--- src/rtl/truth_table_scanner.sv ---
// truth_table_scanner
//
// Sequential stimulus/capture stage that sits in front of a 4-input
// combinational function block. A start request walks abcd through all
// 16 input combinations. Each vector is held for SETTLE+1 cycles, and
// f_in is captured on the last cycle of each hold. The 16 captured bits
// form table_out, which is compared against EXPECTED. The result is
// reported through pass, mismatch_count and a one-cycle done pulse.
//
// Parameters:
//   SETTLE    hold cycles per vector before f_in is sampled (1..15)
//   EXPECTED  expected truth table; bit i is f for abcd = i
//
// Ports:
//   clk             rising-edge clock
//   rst_n           asynchronous active-low reset
//   start           scan request, only looked at while idle
//   abcd            vector driven to the function block (bit3 = a, bit0 = d)
//   f_in            function block output, combinational from abcd
//   busy            high while a scan is in progress
//   done            one-cycle pulse when the scan ends
//   table_out       captured truth table, bit i for abcd = i
//   pass            table_out matched EXPECTED (valid from done)
//   mismatch_count  number of bits that differed from EXPECTED
//
// Optional feature:
//   TTS_ABORT_EN  when defined, the first mismatching vector ends the scan
//                 early. mismatch_count is then 1, and table_out keeps only
//                 the bits captured up to that point.

module truth_table_scanner #(
    parameter int unsigned  SETTLE   = 1,
    parameter logic [15:0]  EXPECTED = 16'h7FB8
) (
    input  logic        clk,
    input  logic        rst_n,
    input  logic        start,
    output logic [3:0]  abcd,
    input  logic        f_in,
    output logic        busy,
    output logic        done,
    output logic [15:0] table_out,
    output logic        pass,
    output logic [4:0]  mismatch_count
);

    typedef enum logic [1:0] {
        IDLE,
        HOLD,
        SAMPLE,
        FIN
    } state_t;

    localparam logic [3:0] SETTLE_LAST = 4'(SETTLE - 1);

    state_t      state_q;
    logic [3:0]  idx_q;
    logic [3:0]  settle_q;
    logic        busy_q;
    logic        done_q;
    logic        pass_q;
    logic [15:0] table_q;
    logic [4:0]  mismatch_q;

    logic        miss_d;
    logic [4:0]  mismatch_d;
    logic        last_d;

    // Comparison of the current sample against the expected bit, and the
    // decision whether this SAMPLE cycle finishes the scan.
    always_comb begin
        miss_d     = (f_in != EXPECTED[idx_q]);
        mismatch_d = mismatch_q + {4'd0, miss_d};
`ifdef TTS_ABORT_EN
        last_d     = (idx_q == 4'd15) || miss_d;
`else
        last_d     = (idx_q == 4'd15);
`endif
    end

    // Scan sequencer. The vector index doubles as the abcd register, so
    // abcd holds its last value in IDLE and FIN.
    always_ff @(posedge clk or negedge rst_n) begin
        if (!rst_n) begin
            state_q    <= IDLE;
            idx_q      <= 4'd0;
            settle_q   <= 4'd0;
            busy_q     <= 1'b0;
            done_q     <= 1'b0;
            pass_q     <= 1'b0;
            table_q    <= 16'd0;
            mismatch_q <= 5'd0;
        end else begin
            case (state_q)
                IDLE: begin
                    if (start) begin
                        state_q    <= HOLD;
                        idx_q      <= 4'd0;
                        settle_q   <= 4'd0;
                        table_q    <= 16'd0;
                        mismatch_q <= 5'd0;
                        pass_q     <= 1'b0;
                        busy_q     <= 1'b1;
                    end
                end
                HOLD: begin
                    if (settle_q == SETTLE_LAST) begin
                        settle_q <= 4'd0;
                        state_q  <= SAMPLE;
                    end else begin
                        settle_q <= settle_q + 4'd1;
                    end
                end
                SAMPLE: begin
                    table_q[idx_q] <= f_in;
                    mismatch_q     <= mismatch_d;
                    if (last_d) begin
                        // The pass verdict includes the bit captured here.
                        state_q <= FIN;
                        done_q  <= 1'b1;
                        busy_q  <= 1'b0;
                        pass_q  <= (mismatch_d == 5'd0);
                    end else begin
                        idx_q   <= idx_q + 4'd1;
                        state_q <= HOLD;
                    end
                end
                FIN: begin
                    done_q  <= 1'b0;
                    state_q <= IDLE;
                end
                default: state_q <= IDLE;
            endcase
        end
    end

    assign abcd           = idx_q;
    assign busy           = busy_q;
    assign done           = done_q;
    assign pass           = pass_q;
    assign table_out      = table_q;
    assign mismatch_count = mismatch_q;

endmodule
--- config.mk ---
export PLATFORM = ihp-sg13g2
export DESIGN_NAME = truth_table_scanner
export DESIGN_NICKNAME = d
export VERILOG_FILES = /design/src/rtl/truth_table_scanner.sv
export SDC_FILE = /design/constraint.sdc
export NUM_CORES = 1
export LEC_CHECK = 0
export BUFFER_PORTS_ARGS = -buffer_cell sg13g2_buf_4
export CORE_MARGIN = 20
export CORE_UTILIZATION = 50
export CTS_BUF_LIST = sg13g2_buf_2 sg13g2_buf_4 sg13g2_buf_8
export DETAILED_ROUTE_END_ITERATION = 8
export PLACE_DENSITY = 0.77
export SLEW_MARGIN = 15
export SYNTH_ARGS = -nofsm -noshare
export SYNTH_HDL_FRONTEND = slang
export SYNTH_SLANG_ARGS = --single-unit
--- constraint.sdc ---
create_clock -name clk -period 1.3 [get_ports clk]
set_input_delay 0 -clock clk [delete_from_list [all_inputs] [get_ports clk]]
set_output_delay 0 -clock clk [all_outputs]
set_load 0.02 [all_outputs]
==> results.txt, run 1 <==
outcome -> finished, final reports clean
Port Buffers -> 31
CP Max Fanout -> 8
Top FF cell, synth -> dfrbpq_1
initial antenna violation count -> 0
Critical Path Sink Type -> register
CTS resizes -> 0
share of cells above drive strength 1 -> 16.1%
postcts setup bufs -> 0
commonest non-fill, non-tap cells in the layout -> o21ai_1, buf_4, dfrbpq_1, buf_1, a21oi_1
gr ovfl total -> 0
Setup TNS -> 0 ns
max_cap viols -> 0
critical path class -> reg -> reg
Synth cell types -> 25
Arrival @ worst endpoint -> 1.28 ns
RSZ-0062 raised after global routing -> false
num rows -> 20
CTS buffer count -> 9
insertion delay to the later sink of the worst-skew pair -> 0.22 ns
Final min period -> 1.18 ns
Mapped Cells -> 209
ranking of synthesized cells by area -> dfrbpq_1, o21ai_1, a21oi_1, nand2_1, a22oi_1
Leak -> 152 nW
P&R area growth vs syn -> 22.8%
Synth Warn # -> 1
Die X -> 121 um
final setup violation count -> 0
final period utilization -> 90.5%
Critical Path RT -> 1.40 ns
number of global-route vias before repair -> 1,727
VDD IR-drop max -> 0.00707 V
# clock sinks -> 34
initial drt markers -> 54
Fmax -> 850 MHz
vias per cell -> 6.17
clock slew at reported path FFs -> 0.04 ns
Die Span Y -> 121 um
Tapcells -> 0
nets -> 274
WL/cell -> 23.3 um
pin count of the biggest net entering global routing -> 9
pins over their fanout limit -> 0
Worst Hold Class -> in -> reg
Yosys reg bits -> 34
worst slew pin tran -> 0.229 ns
share of the synthesized area in the top cell type -> 51.2%
H-tree level count -> 3
Non-Filler Instances -> 274
WL final -> 6.39 mm
clk root buf -> buf_4
drc violations -> 0
register area share after synthesis -> 51.2%
Max transition margin -> 90.9%
Syn Nets -> 213
Via Count -> 1,691
IO Pins -> 32
Core ar. -> 6060 sq um
Worst Clk Skew -> 0.00508 ns
GRT Total Usage -> 6.54%
startpoint types -> register
Initial Util -> 53.7%
Final Hold Fails -> 0
RD Place Congestion -> 0.465
Die Area -> 14,600 sq um
Tot Pwr -> 3.41 mW
placed wire-length estimate -> 4.93 mm
Diodes inserted -> 0
DR pass1 iterations -> 4
TritonCTS clock tree -> built
Final ANT Viol Nets -> 0
clk buf depth -> 2
Cells after DPL -> 258
Avg Cell Area, Syn -> 15.6 sq um
PwrDens -> 852 nW/um^2
max-slew violation count -> 0
first-pass GRT wire length -> 10.5 mm
dominant cell type by area after synthesis -> dfrbpq_1
Netlist Area Pre-Place -> 3260 sq um
final cells by class:
cell class | count | area [sq um]
fillers | 320 | 2060
flip-flops and latches | 34 | 1670
multi-input cells | 150 | 1410
repair buffers | 61 | 680
clock buffers | 9 | 131
inverters | 14 | 76.2
clock inverters | 6 | 32.7
power breakdown:
group	switching [mW]	internal [mW]	total, mW
Sequential	0.112	1.66	1.77
Clock	0.253	0.267	0.520
Combinational	0.679	0.432	1.11
Total	1.04	2.36	3.41
state kept, by name (all words and copies together) (netlist names):
| signal | flops |
|---|---|
| table_out | 16 |
| mismatch_count | 5 |
| abcd | 4 |
| settle_q | 4 |
| state_q | 2 |
| busy | 1 |
| done | 1 |
| pass | 1 |
final timing paths:
path,endpoint,from,cells past startpoint,slack (ns)
setup / recovery,mismatch_count[1],abcd[0],7,0.12
hold / removal,abcd[3],start,4,0.04
setup reg to reg,mismatch_count[1],abcd[0],7,0.12
hold reg to reg,busy,busy,2,0.30
max in group asynchronous,table_out[13],rst_n,3,0.65
min in group asynchronous,state_q[1],rst_n,2,0.35
layer usage:
layer	GRT usage [%]	wire length, um	up-vias
Metal5	0	0	-
Metal4	0	137	0
Metal3	10.2	2800	31
Metal2	16.8	3460	771
Metal1	-	-	889
synthesized netlist by cell type (all sizes together) (4+ instances only):
cell	count
nand2	16
buf	11
a22oi	10
nand3	9
and2	6
inv	14
dfrbpq	34
nor3	7
a21oi	21
o21ai	40
nor2	14
or2	4
a21o	7
cells by family (layout without fill, tap and decap cells):
logic type      Yosys count  in the layout  synth area share [%]
buf+inv                  25             90                  5.46
simple gates             68             68                  18.2
mux                       3              3                  1.67
flops                    34             34                  51.2
compound gates           79             79                  23.5
critical path, cell delays in order, from the launching register on:
cell	delay, ns
dfrbpq_1	0.23
or2_1	0.14
and3_1	0.09
a221oi_1	0.14
buf_2	0.15
buf_1	0.12
nand3_1	0.09
a22oi_1	0.09
stage by stage:
| stage | setup slack, ns | hold slack (ns) | cell area (sq um) | utilization [%] |
|---|---|---|---|---|
| floorplan | 0.144 | 0.0970 | 3260 | - |
| global placement | 0.183 | 0.218 | 3820 | 63.0 |
| detailed placement | 0.150 | 0.215 | 3820 | 63.0 |
| CTS | 0.135 | 0.0302 | 4000 | 66.0 |
| global route | 0.0433 | 0.0405 | 4000 | 66.0 |
| finish | 0.123 | 0.0409 | 4000 | 66.0 |
timing repair:
item,in CTS,in global routing
hold endpoints to repair,3,0
endpoints found under the setup margin,0,0
hold buffers,1,0
Note: power is estimated with default switching activity, not from simulation.
==> inputs of run 2 (changes only) <==
--- a/config.mk
+++ b/config.mk
@@ -10,7 +10,7 @@
 export CORE_UTILIZATION = 50
 export CTS_BUF_LIST = sg13g2_buf_2 sg13g2_buf_4 sg13g2_buf_8
 export DETAILED_ROUTE_END_ITERATION = 8
-export PLACE_DENSITY = 0.77
+export PLACE_DENSITY = 0.73
 export SLEW_MARGIN = 15
 export SYNTH_ARGS = -nofsm -noshare
 export SYNTH_HDL_FRONTEND = slang
==> constraint.sdc (replaced) <==
create_clock -name clk -period 1.1 [get_ports clk]
set_input_delay 0 -clock clk [delete_from_list [all_inputs] [get_ports clk]]
set_output_delay 0 -clock clk [all_outputs]
set_load 0.02 [all_outputs]
==> run 2 against run 1 <==
- combinational power is 37% higher
- final area is 3.5% higher
- sequential power is 19% higher
- die area stayed put
- global-route usage hardly changed
- clock power is 19% higher
- clock skew hardly changed
- critical path depth stayed put
- the run now ends with negative setup slack unresolved
- largest power group unchanged
==> results.txt, run 2 (synthesis results as in run 1) <==
nets -> 284 (+3.6%)
sw frac -> 30.9% (+0.18 points)
Leak -> 147 nW (-3.0%)
number of flip-flops in the largest register -> 16 (unchanged)
Worst Hold Class -> in -> reg
DR pass1 iterations -> 4 (unchanged)
commonest non-fill, non-tap cells in the layout -> buf_4, o21ai_1, dfrbpq_1, buf_1, a21oi_1
Final min period -> 1.17 ns (-0.00978 ns)
share of cells above drive strength 1 -> 20.4% (+4.4 points)
RR Startpoint -> abcd[3]
Via Count -> 1,782 (+5.4%)
WL final -> 6.91 mm (+8.1%)
outcome -> finished, violations left
Comb power frac -> 35.7% (+3.1 points)
Critical Path Sink Type -> register
Port Buffers -> 31 (unchanged)
Diodes inserted -> 0 (unchanged)
clock slew at reported path FFs -> 0.04 ns (about the same)
Arrival @ worst endpoint -> 1.26 ns (-0.02 ns)
max_cap viols -> 0 (unchanged)
Initial Util -> 53.7% (unchanged)
Core ar. -> 6060 sq um (unchanged)
Worst Clk Skew -> 0.00501 ns (-0.0000761 ns)
Non-Filler Instances -> 284 (+3.6%)
placed wire-length estimate -> 5.23 mm (+6.0%)
vias per cell -> 6.27 (+1.7%)
initial antenna violation count -> 0 (unchanged)
Final Hold Fails -> 0 (unchanged)
failing checks -> negative setup slack
Reg area -> 1670 sq um (+0.44%)
multi-input gate area in the final layout -> 1420 sq um (+0.26%)
clk buf depth -> 2 (unchanged)
RSZ-0062 raised after global routing -> true
CTS buffer count -> 9 (unchanged)
VDD IR-drop max -> 0.00790 V (+12%)
insertion delay to the later sink of the worst-skew pair -> 0.22 ns (about the same)
WL/cell -> 24.3 um (+4.3%)
fillers -> 298 (-6.9%)
max-slew violation count -> 0 (unchanged)
Tapcells -> 0 (unchanged)
first-pass GRT wire length -> 10.3 mm (-2.2%)
Worst Setup SP -> abcd[3]
CP endpoint -> mismatch_count[3]
RD Place Congestion -> 0.475 (+2.1%)
pin count of the biggest net entering global routing -> 9 (unchanged)
clk root buf -> buf_4
final setup violation count -> 6 (+6)
RR Endpoint -> mismatch_count[3]
Reg2Reg Setup Slack -> -0.07 ns (-0.19 ns)
Final WS setup -> -0.0670 ns (-0.190 ns)
H-tree level count -> 3 (unchanged)
# clock sinks -> 34 (unchanged)
Cells after DPL -> 264 (+2.3%)
final period utilization -> 106% (+16 points)
num rows -> 20 (unchanged)
gr ovfl total -> 0 (unchanged)
sequential fraction of design power -> 49.7% (-2.4 points)
IO Pins -> 32 (unchanged)
cell internal pwr -> 2.94 mW (+25%)
clock share of power -> 14.6% (-0.7 points)
Critical Path RT -> 1.19 ns (-0.21 ns)
worst slew pin tran -> 0.250 ns (+0.0209 ns)
Final ANT Viol Nets -> 0 (unchanged)
Die Span Y -> 121 um (unchanged)
PwrDens -> 1030 nW/um^2 (+21%)
Die Area -> 14,600 sq um (unchanged)
commonest non-fill, non-tap cell in the layout -> buf_4
post-layout util -> 68.3% (+2.3 points)
drc violations -> 0 (unchanged)
P&R area growth vs syn -> 27.1%
startpoint types -> register
Die X -> 121 um (unchanged)
TritonCTS clock tree -> built
Max transition margin -> 90.0% (-0.83 points)
GRT Total Usage -> 6.52% (-0.021 points)
Psw -> 1.31 mW (+26%)
Fmax -> 857 MHz (+0.84%)
number of global-route vias before repair -> 1,676 (-3.0%)
initial drt markers -> 105 (+94%)
critical path class -> reg -> reg
CP Max Fanout -> 8 (unchanged)
R2R cell count -> 7 (unchanged)
pins over their fanout limit -> 0 (unchanged)
==> run 2: cell count changes in the layout (fill, tap and decap cells not counted) <==
| cell | delta |
|---|---|
| buf_1 | +2 |
| buf_2 | +4 |
| buf_4 | +2 |
| buf_8 | +2 |
| dfrbpq_1 | -4 |
| dfrbpq_2 | +4 |
| inv_1 | -1 |
| inv_2 | +1 |
| nor2_1 | -1 |
| nor2_2 | +1 |
==> run 2: final cells by class <==
cell class / count / share of cell area (%)
Timing Repair Buffer: 71 / 19.5
Inverter: 14 / 1.89
Clock inverter: 6 / 0.789
Sequential cell: 34 / 40.4
Multi-Input combinational cell: 150 / 34.2
Clock buffer: 9 / 3.16
==> run 2: through the flow <==
step           area [sq um]  setup TNS (ns)  power, mW  setup slack [ns]  hold slack, ns
2_1_floorplan          3260         -0.0193       2.93          -0.00806          0.0970
3_3_place_gp           3880               0       3.45            0.0417           0.214
3_5_place_dp           3880               0       3.49            0.0152           0.217
4_1_cts                4060               0       4.11           0.00138          0.0417
5_1_grt                4140          -0.902       4.45            -0.173          0.0475
6_report               4140          -0.254       4.25           -0.0670          0.0573
==> run 2: worst min path at each step <==
stage	cells after the start	slack (ns)	end	startpoint
5_1_grt	4	0.05	abcd[3]	start
2_1_floorplan	0	0.1	busy	rst_n
4_1_cts	4	0.04	abcd[3]	start
3_3_place_gp	1	0.21	done	rst_n
3_5_place_dp	1	0.22	state_q[0]	rst_n
6_report	4	0.06	abcd[3]	start
==> run 2: worst max-delay path, cell delays in order (launching register included) <==
cell and delay, ns:
dfrbpq_2 0.21, or2_1 0.10, nand3_1 0.12, a221oi_1 0.18, buf_4 0.17, buf_1 0.09, nand3_1 0.08, a22oi_1 0.09
==> run 2: metal layers <==
metal / track usage [%] / routed length (um)
Metal2: 16.9 / 3720
Metal3: 10.1 / 3050
Metal4: 0 / 132
Metal5: 0 / 0
==> run 2: timing repair <==
action / in CTS / in global routing
resized for setup: 0 / 8
hold endpoints to repair: 4 / 0
hold buffers: 1 / 0
setup buffers: 0 / 4
setup endpoints to repair: 0 / 13
==> run 2: power groups by stage <==
stage / logic (mW) / registers [mW] / clock network [mW]
after global placement: 1.33 / 2.12 / 0
final: 1.52 / 2.11 / 0.620
after global routing: 1.63 / 2.13 / 0.686
after detailed placement: 1.36 / 2.13 / 0
after CTS: 1.37 / 2.11 / 0.629
after floorplan: 0.743 / 2.19 / 0
==> inputs of run 3 (changes only) <==
--- a/config.mk
+++ b/config.mk
@@ -5,6 +5,7 @@
 export SDC_FILE = /design/constraint.sdc
 export NUM_CORES = 1
 export LEC_CHECK = 0
+export ABC_AREA = 1
 export BUFFER_PORTS_ARGS = -buffer_cell sg13g2_buf_4
 export CORE_MARGIN = 20
 export CORE_UTILIZATION = 50
==> run 3 against run 2 <==
- the run still ends with negative setup slack unresolved
- first-iteration DRC count is 22% lower
- non-clock buffer count down 4
- final area increased by 0.83%
- global-route usage down 0.55 points
- register-to-register slack better by 0.04 ns
- critical path depth grew 6
- power is 12% lower
- combinational power shrank 30%
- worst setup slack gained 0.035 ns
- clock power is 3% higher
==> results.txt, run 3 <==
gr ovfl total -> 0 (unchanged)
Fmax -> 883 MHz (+3.1%)
WL final -> 5.87 mm (-15%)
register area share after synthesis -> 51.4% (+0.25 points)
clock slew at reported path FFs -> 0.04 ns (about the same)
CTS buffer count -> 9 (unchanged)
max_cap viols -> 0 (unchanged)
Top FF cell, synth -> dfrbpq_1
CP peak stage delay -> 0.22 ns (about the same)
most numerous cell in the Yosys netlist -> inv_1
max-slew violation count -> 0 (unchanged)
final setup violation count -> 2 (-4)
VDD IR-drop max -> 0.00555 V (-30%)
IO Pins -> 32 (unchanged)
Initial Util -> 53.4% (-0.27 points)
hold_ws -> 0.0112 ns (-0.0462 ns)
placed wire-length estimate -> 4.57 mm (-13%)
Avg Cell Area, Syn -> 13.9 sq um (-11%)
Max transition margin -> 91.5% (+1.5 points)
Worst Hold Class -> in -> reg
commonest non-fill, non-tap cells in the layout -> inv_1, buf_4, nand2_1, dfrbpq_1, buf_1
# clock sinks -> 34 (unchanged)
share of the synthesized area in the top cell type -> 51.4% (+0.25 points)
fillers -> 333 (+12%)
Core ar. -> 6060 sq um (unchanged)
Synth Warn # -> 1 (unchanged)
nets -> 312 (+9.9%)
Leak -> 137 nW (-7.1%)
Cells after DPL -> 288 (+9.1%)
number of global-route vias before repair -> 1,721 (+2.7%)
most frequent cells after synthesis -> inv_1, nand2_1, dfrbpq_1
Die Span Y -> 120 um (-0.17%)
post-layout util -> 68.8% (+0.57 points)
Mapped Cells -> 233 (+11%)
WL Metal3 -> 2.66 mm (-13%)
multi-input gate area in the final layout -> 1330 sq um (-6.0%)
Tapcells -> 0 (unchanged)
Worst Clk Skew -> 0.00693 ns (+0.00193 ns)
insertion delay to the later sink of the worst-skew pair -> 0.22 ns (about the same)
Synth cell types -> 17 (-32%)
share of cells above drive strength 1 -> 23.6% (+3.2 points)
num rows -> 20 (unchanged)
Critical Path Sink Type -> register
Final ANT Viol Nets -> 0 (unchanged)
H-tree level count -> 3 (unchanged)
initial drt markers -> 82 (-22%)
number of flip-flops in the largest register -> 16 (unchanged)
CP bufs+invs -> 1 (-1)
Critical Path RT -> 1.21 ns (+0.02 ns)
CP Max Fanout -> 5 (-3)
drc violations -> 0 (unchanged)
critical path class -> reg -> reg
Reg area -> 1670 sq um (unchanged)
WL/cell -> 18.8 um (-23%)
Syn Nets -> 237 (+11%)
first-pass GRT wire length -> 9.58 mm (-6.9%)
Port Buffers -> 31 (unchanged)
Final Hold Fails -> 0 (unchanged)
RD Place Congestion -> 0.494 (+4.0%)
worst slew pin tran -> 0.213 ns (-0.0367 ns)
Metal4 routed WL -> 132 um (unchanged)
Die X -> 120 um (-0.17%)
TritonCTS clock tree -> built
dominant cell type by area after synthesis -> dfrbpq_1
Tot Pwr -> 3.75 mW (-12%)
outcome -> finished, violations left
failing checks -> negative setup slack
P&R area growth vs syn -> 28.8%
DR pass1 iterations -> 4 (unchanged)
Final WS setup -> -0.0319 ns (+0.0351 ns)
Diodes inserted -> 0 (unchanged)
final period utilization -> 103% (-3.2 points)
initial antenna violation count -> 0 (unchanged)
startpoint types -> register
Top delay family on crit path -> simple AND/OR/NAND/NOR gates
crit path cell chain -> nand2_2, nand2_2, nand2_2, nand3_1, buf_1, nand3_1, nand2_1, nand2_1, nor2_1, nand2_1, nor2_1, nand2_1, nand2_1
Arrival @ worst endpoint -> 1.24 ns (-0.02 ns)
Via Count -> 1,663 (-6.7%)
Final min period -> 1.13 ns (-0.0351 ns)
RSZ-0062 raised after global routing -> true
commonest non-fill, non-tap cell in the layout -> inv_1
vias per cell -> 5.31 (-15%)
clk buf depth -> 2 (unchanged)
pin count of the biggest net entering global routing -> 9 (unchanged)
Top cell by count, worst path -> nand2_1
PwrDens -> 898 nW/um^2 (-13%)
ranking of synthesized cells by area -> dfrbpq_1, nand2_1, nor2_1, inv_1, o21ai_1
clk root buf -> buf_4
Die Area -> 14,500 sq um (-0.34%)
GRT Total Usage -> 5.98% (-0.55 points)
wl on Metal2 -> 3.08 mm (-17%)
Non-Filler Instances -> 313 (+10%)
Worst path slowest cell -> dfrbpq_2
Netlist Area Pre-Place -> 3240 sq um (-0.50%)
pins over their fanout limit -> 0 (unchanged)
Yosys reg bits -> 34 (unchanged)
run 3: worst paths after layout:
path / from / end / slack [ns] / depth (start not counted)
max in group asynchronous: rst_n / busy / 0.41 / 4
hold / removal: f_in / table_out[12] / 0.01 / 3
hold reg to reg: table_out[0] / table_out[0] / 0.30 / 2
setup reg to reg: abcd[1] / pass / -0.03 / 13
min in group asynchronous: rst_n / table_out[12] / 0.35 / 2
setup / recovery: abcd[1] / pass / -0.03 / 13
run 3: cells by family (layout without fill, tap and decap cells):
family	count (synthesis)	after routing	synth area share [%]
AO/OA/AOI/OAI	36	36	10.5
AND/OR/NAND/NOR	110	110	27.5
flip-flops	34	34	51.4
buffers and inverters	48	128	8.40
XOR/XNOR	5	5	2.24
run 3: power breakdown:
| part | internal [mW] | switching, mW |
|---|---|---|
| sequential | 1.93 | 0.112 |
| combinational | 0.421 | 0.647 |
| clock | 0.333 | 0.305 |
| total | 2.68 | 1.06 |
run 3: metal layers:
| layer | share of wire [%] | GRT usage (%) |
|---|---|---|
| Metal5 | 0 | 0 |
| Metal2 | 52 | 14.8 |
| Metal4 | 2.2 | 0 |
| Metal3 | 45 | 9.72 |
run 3: final cells by class:
type                    count  share of cell area (%)
clock inverters             6                   0.783
flip-flops and latches     34                    40.1
multi-input cells         151                    31.9
inverters                  45                    6.05
clock buffers              10                    3.35
repair buffers             67                    17.8
run 3: stage by stage:
step / setup slack, ns / setup TNS (ns) / cell area [sq um]
after CTS: -0.0127 / -0.0251 / 4110
after global routing: -0.147 / -0.489 / 4170
after global placement: 0.0125 / 0 / 3890
final: -0.0319 / -0.0510 / 4170
after floorplan: 0.00361 / 0 / 3240
after detailed placement: -0.0279 / -0.0500 / 3890
run 3: worst register-to-register path: cells and delay by family, from the launching register on:
| family | cells | stage delay, ns |
|---|---|---|
| flops | 1 | 0.22 |
| simple gates | 12 | 0.73 |
| buf+inv | 1 | 0.08 |
run 3: timing repair:
item	in CTS	in global routing
setup buffers	4	5
resized for setup	2	9
setup endpoints to repair	3	10
gates cloned	0	0
endpoints found under the hold margin	2	0
pin swaps	6	5
hold buffers	1	0
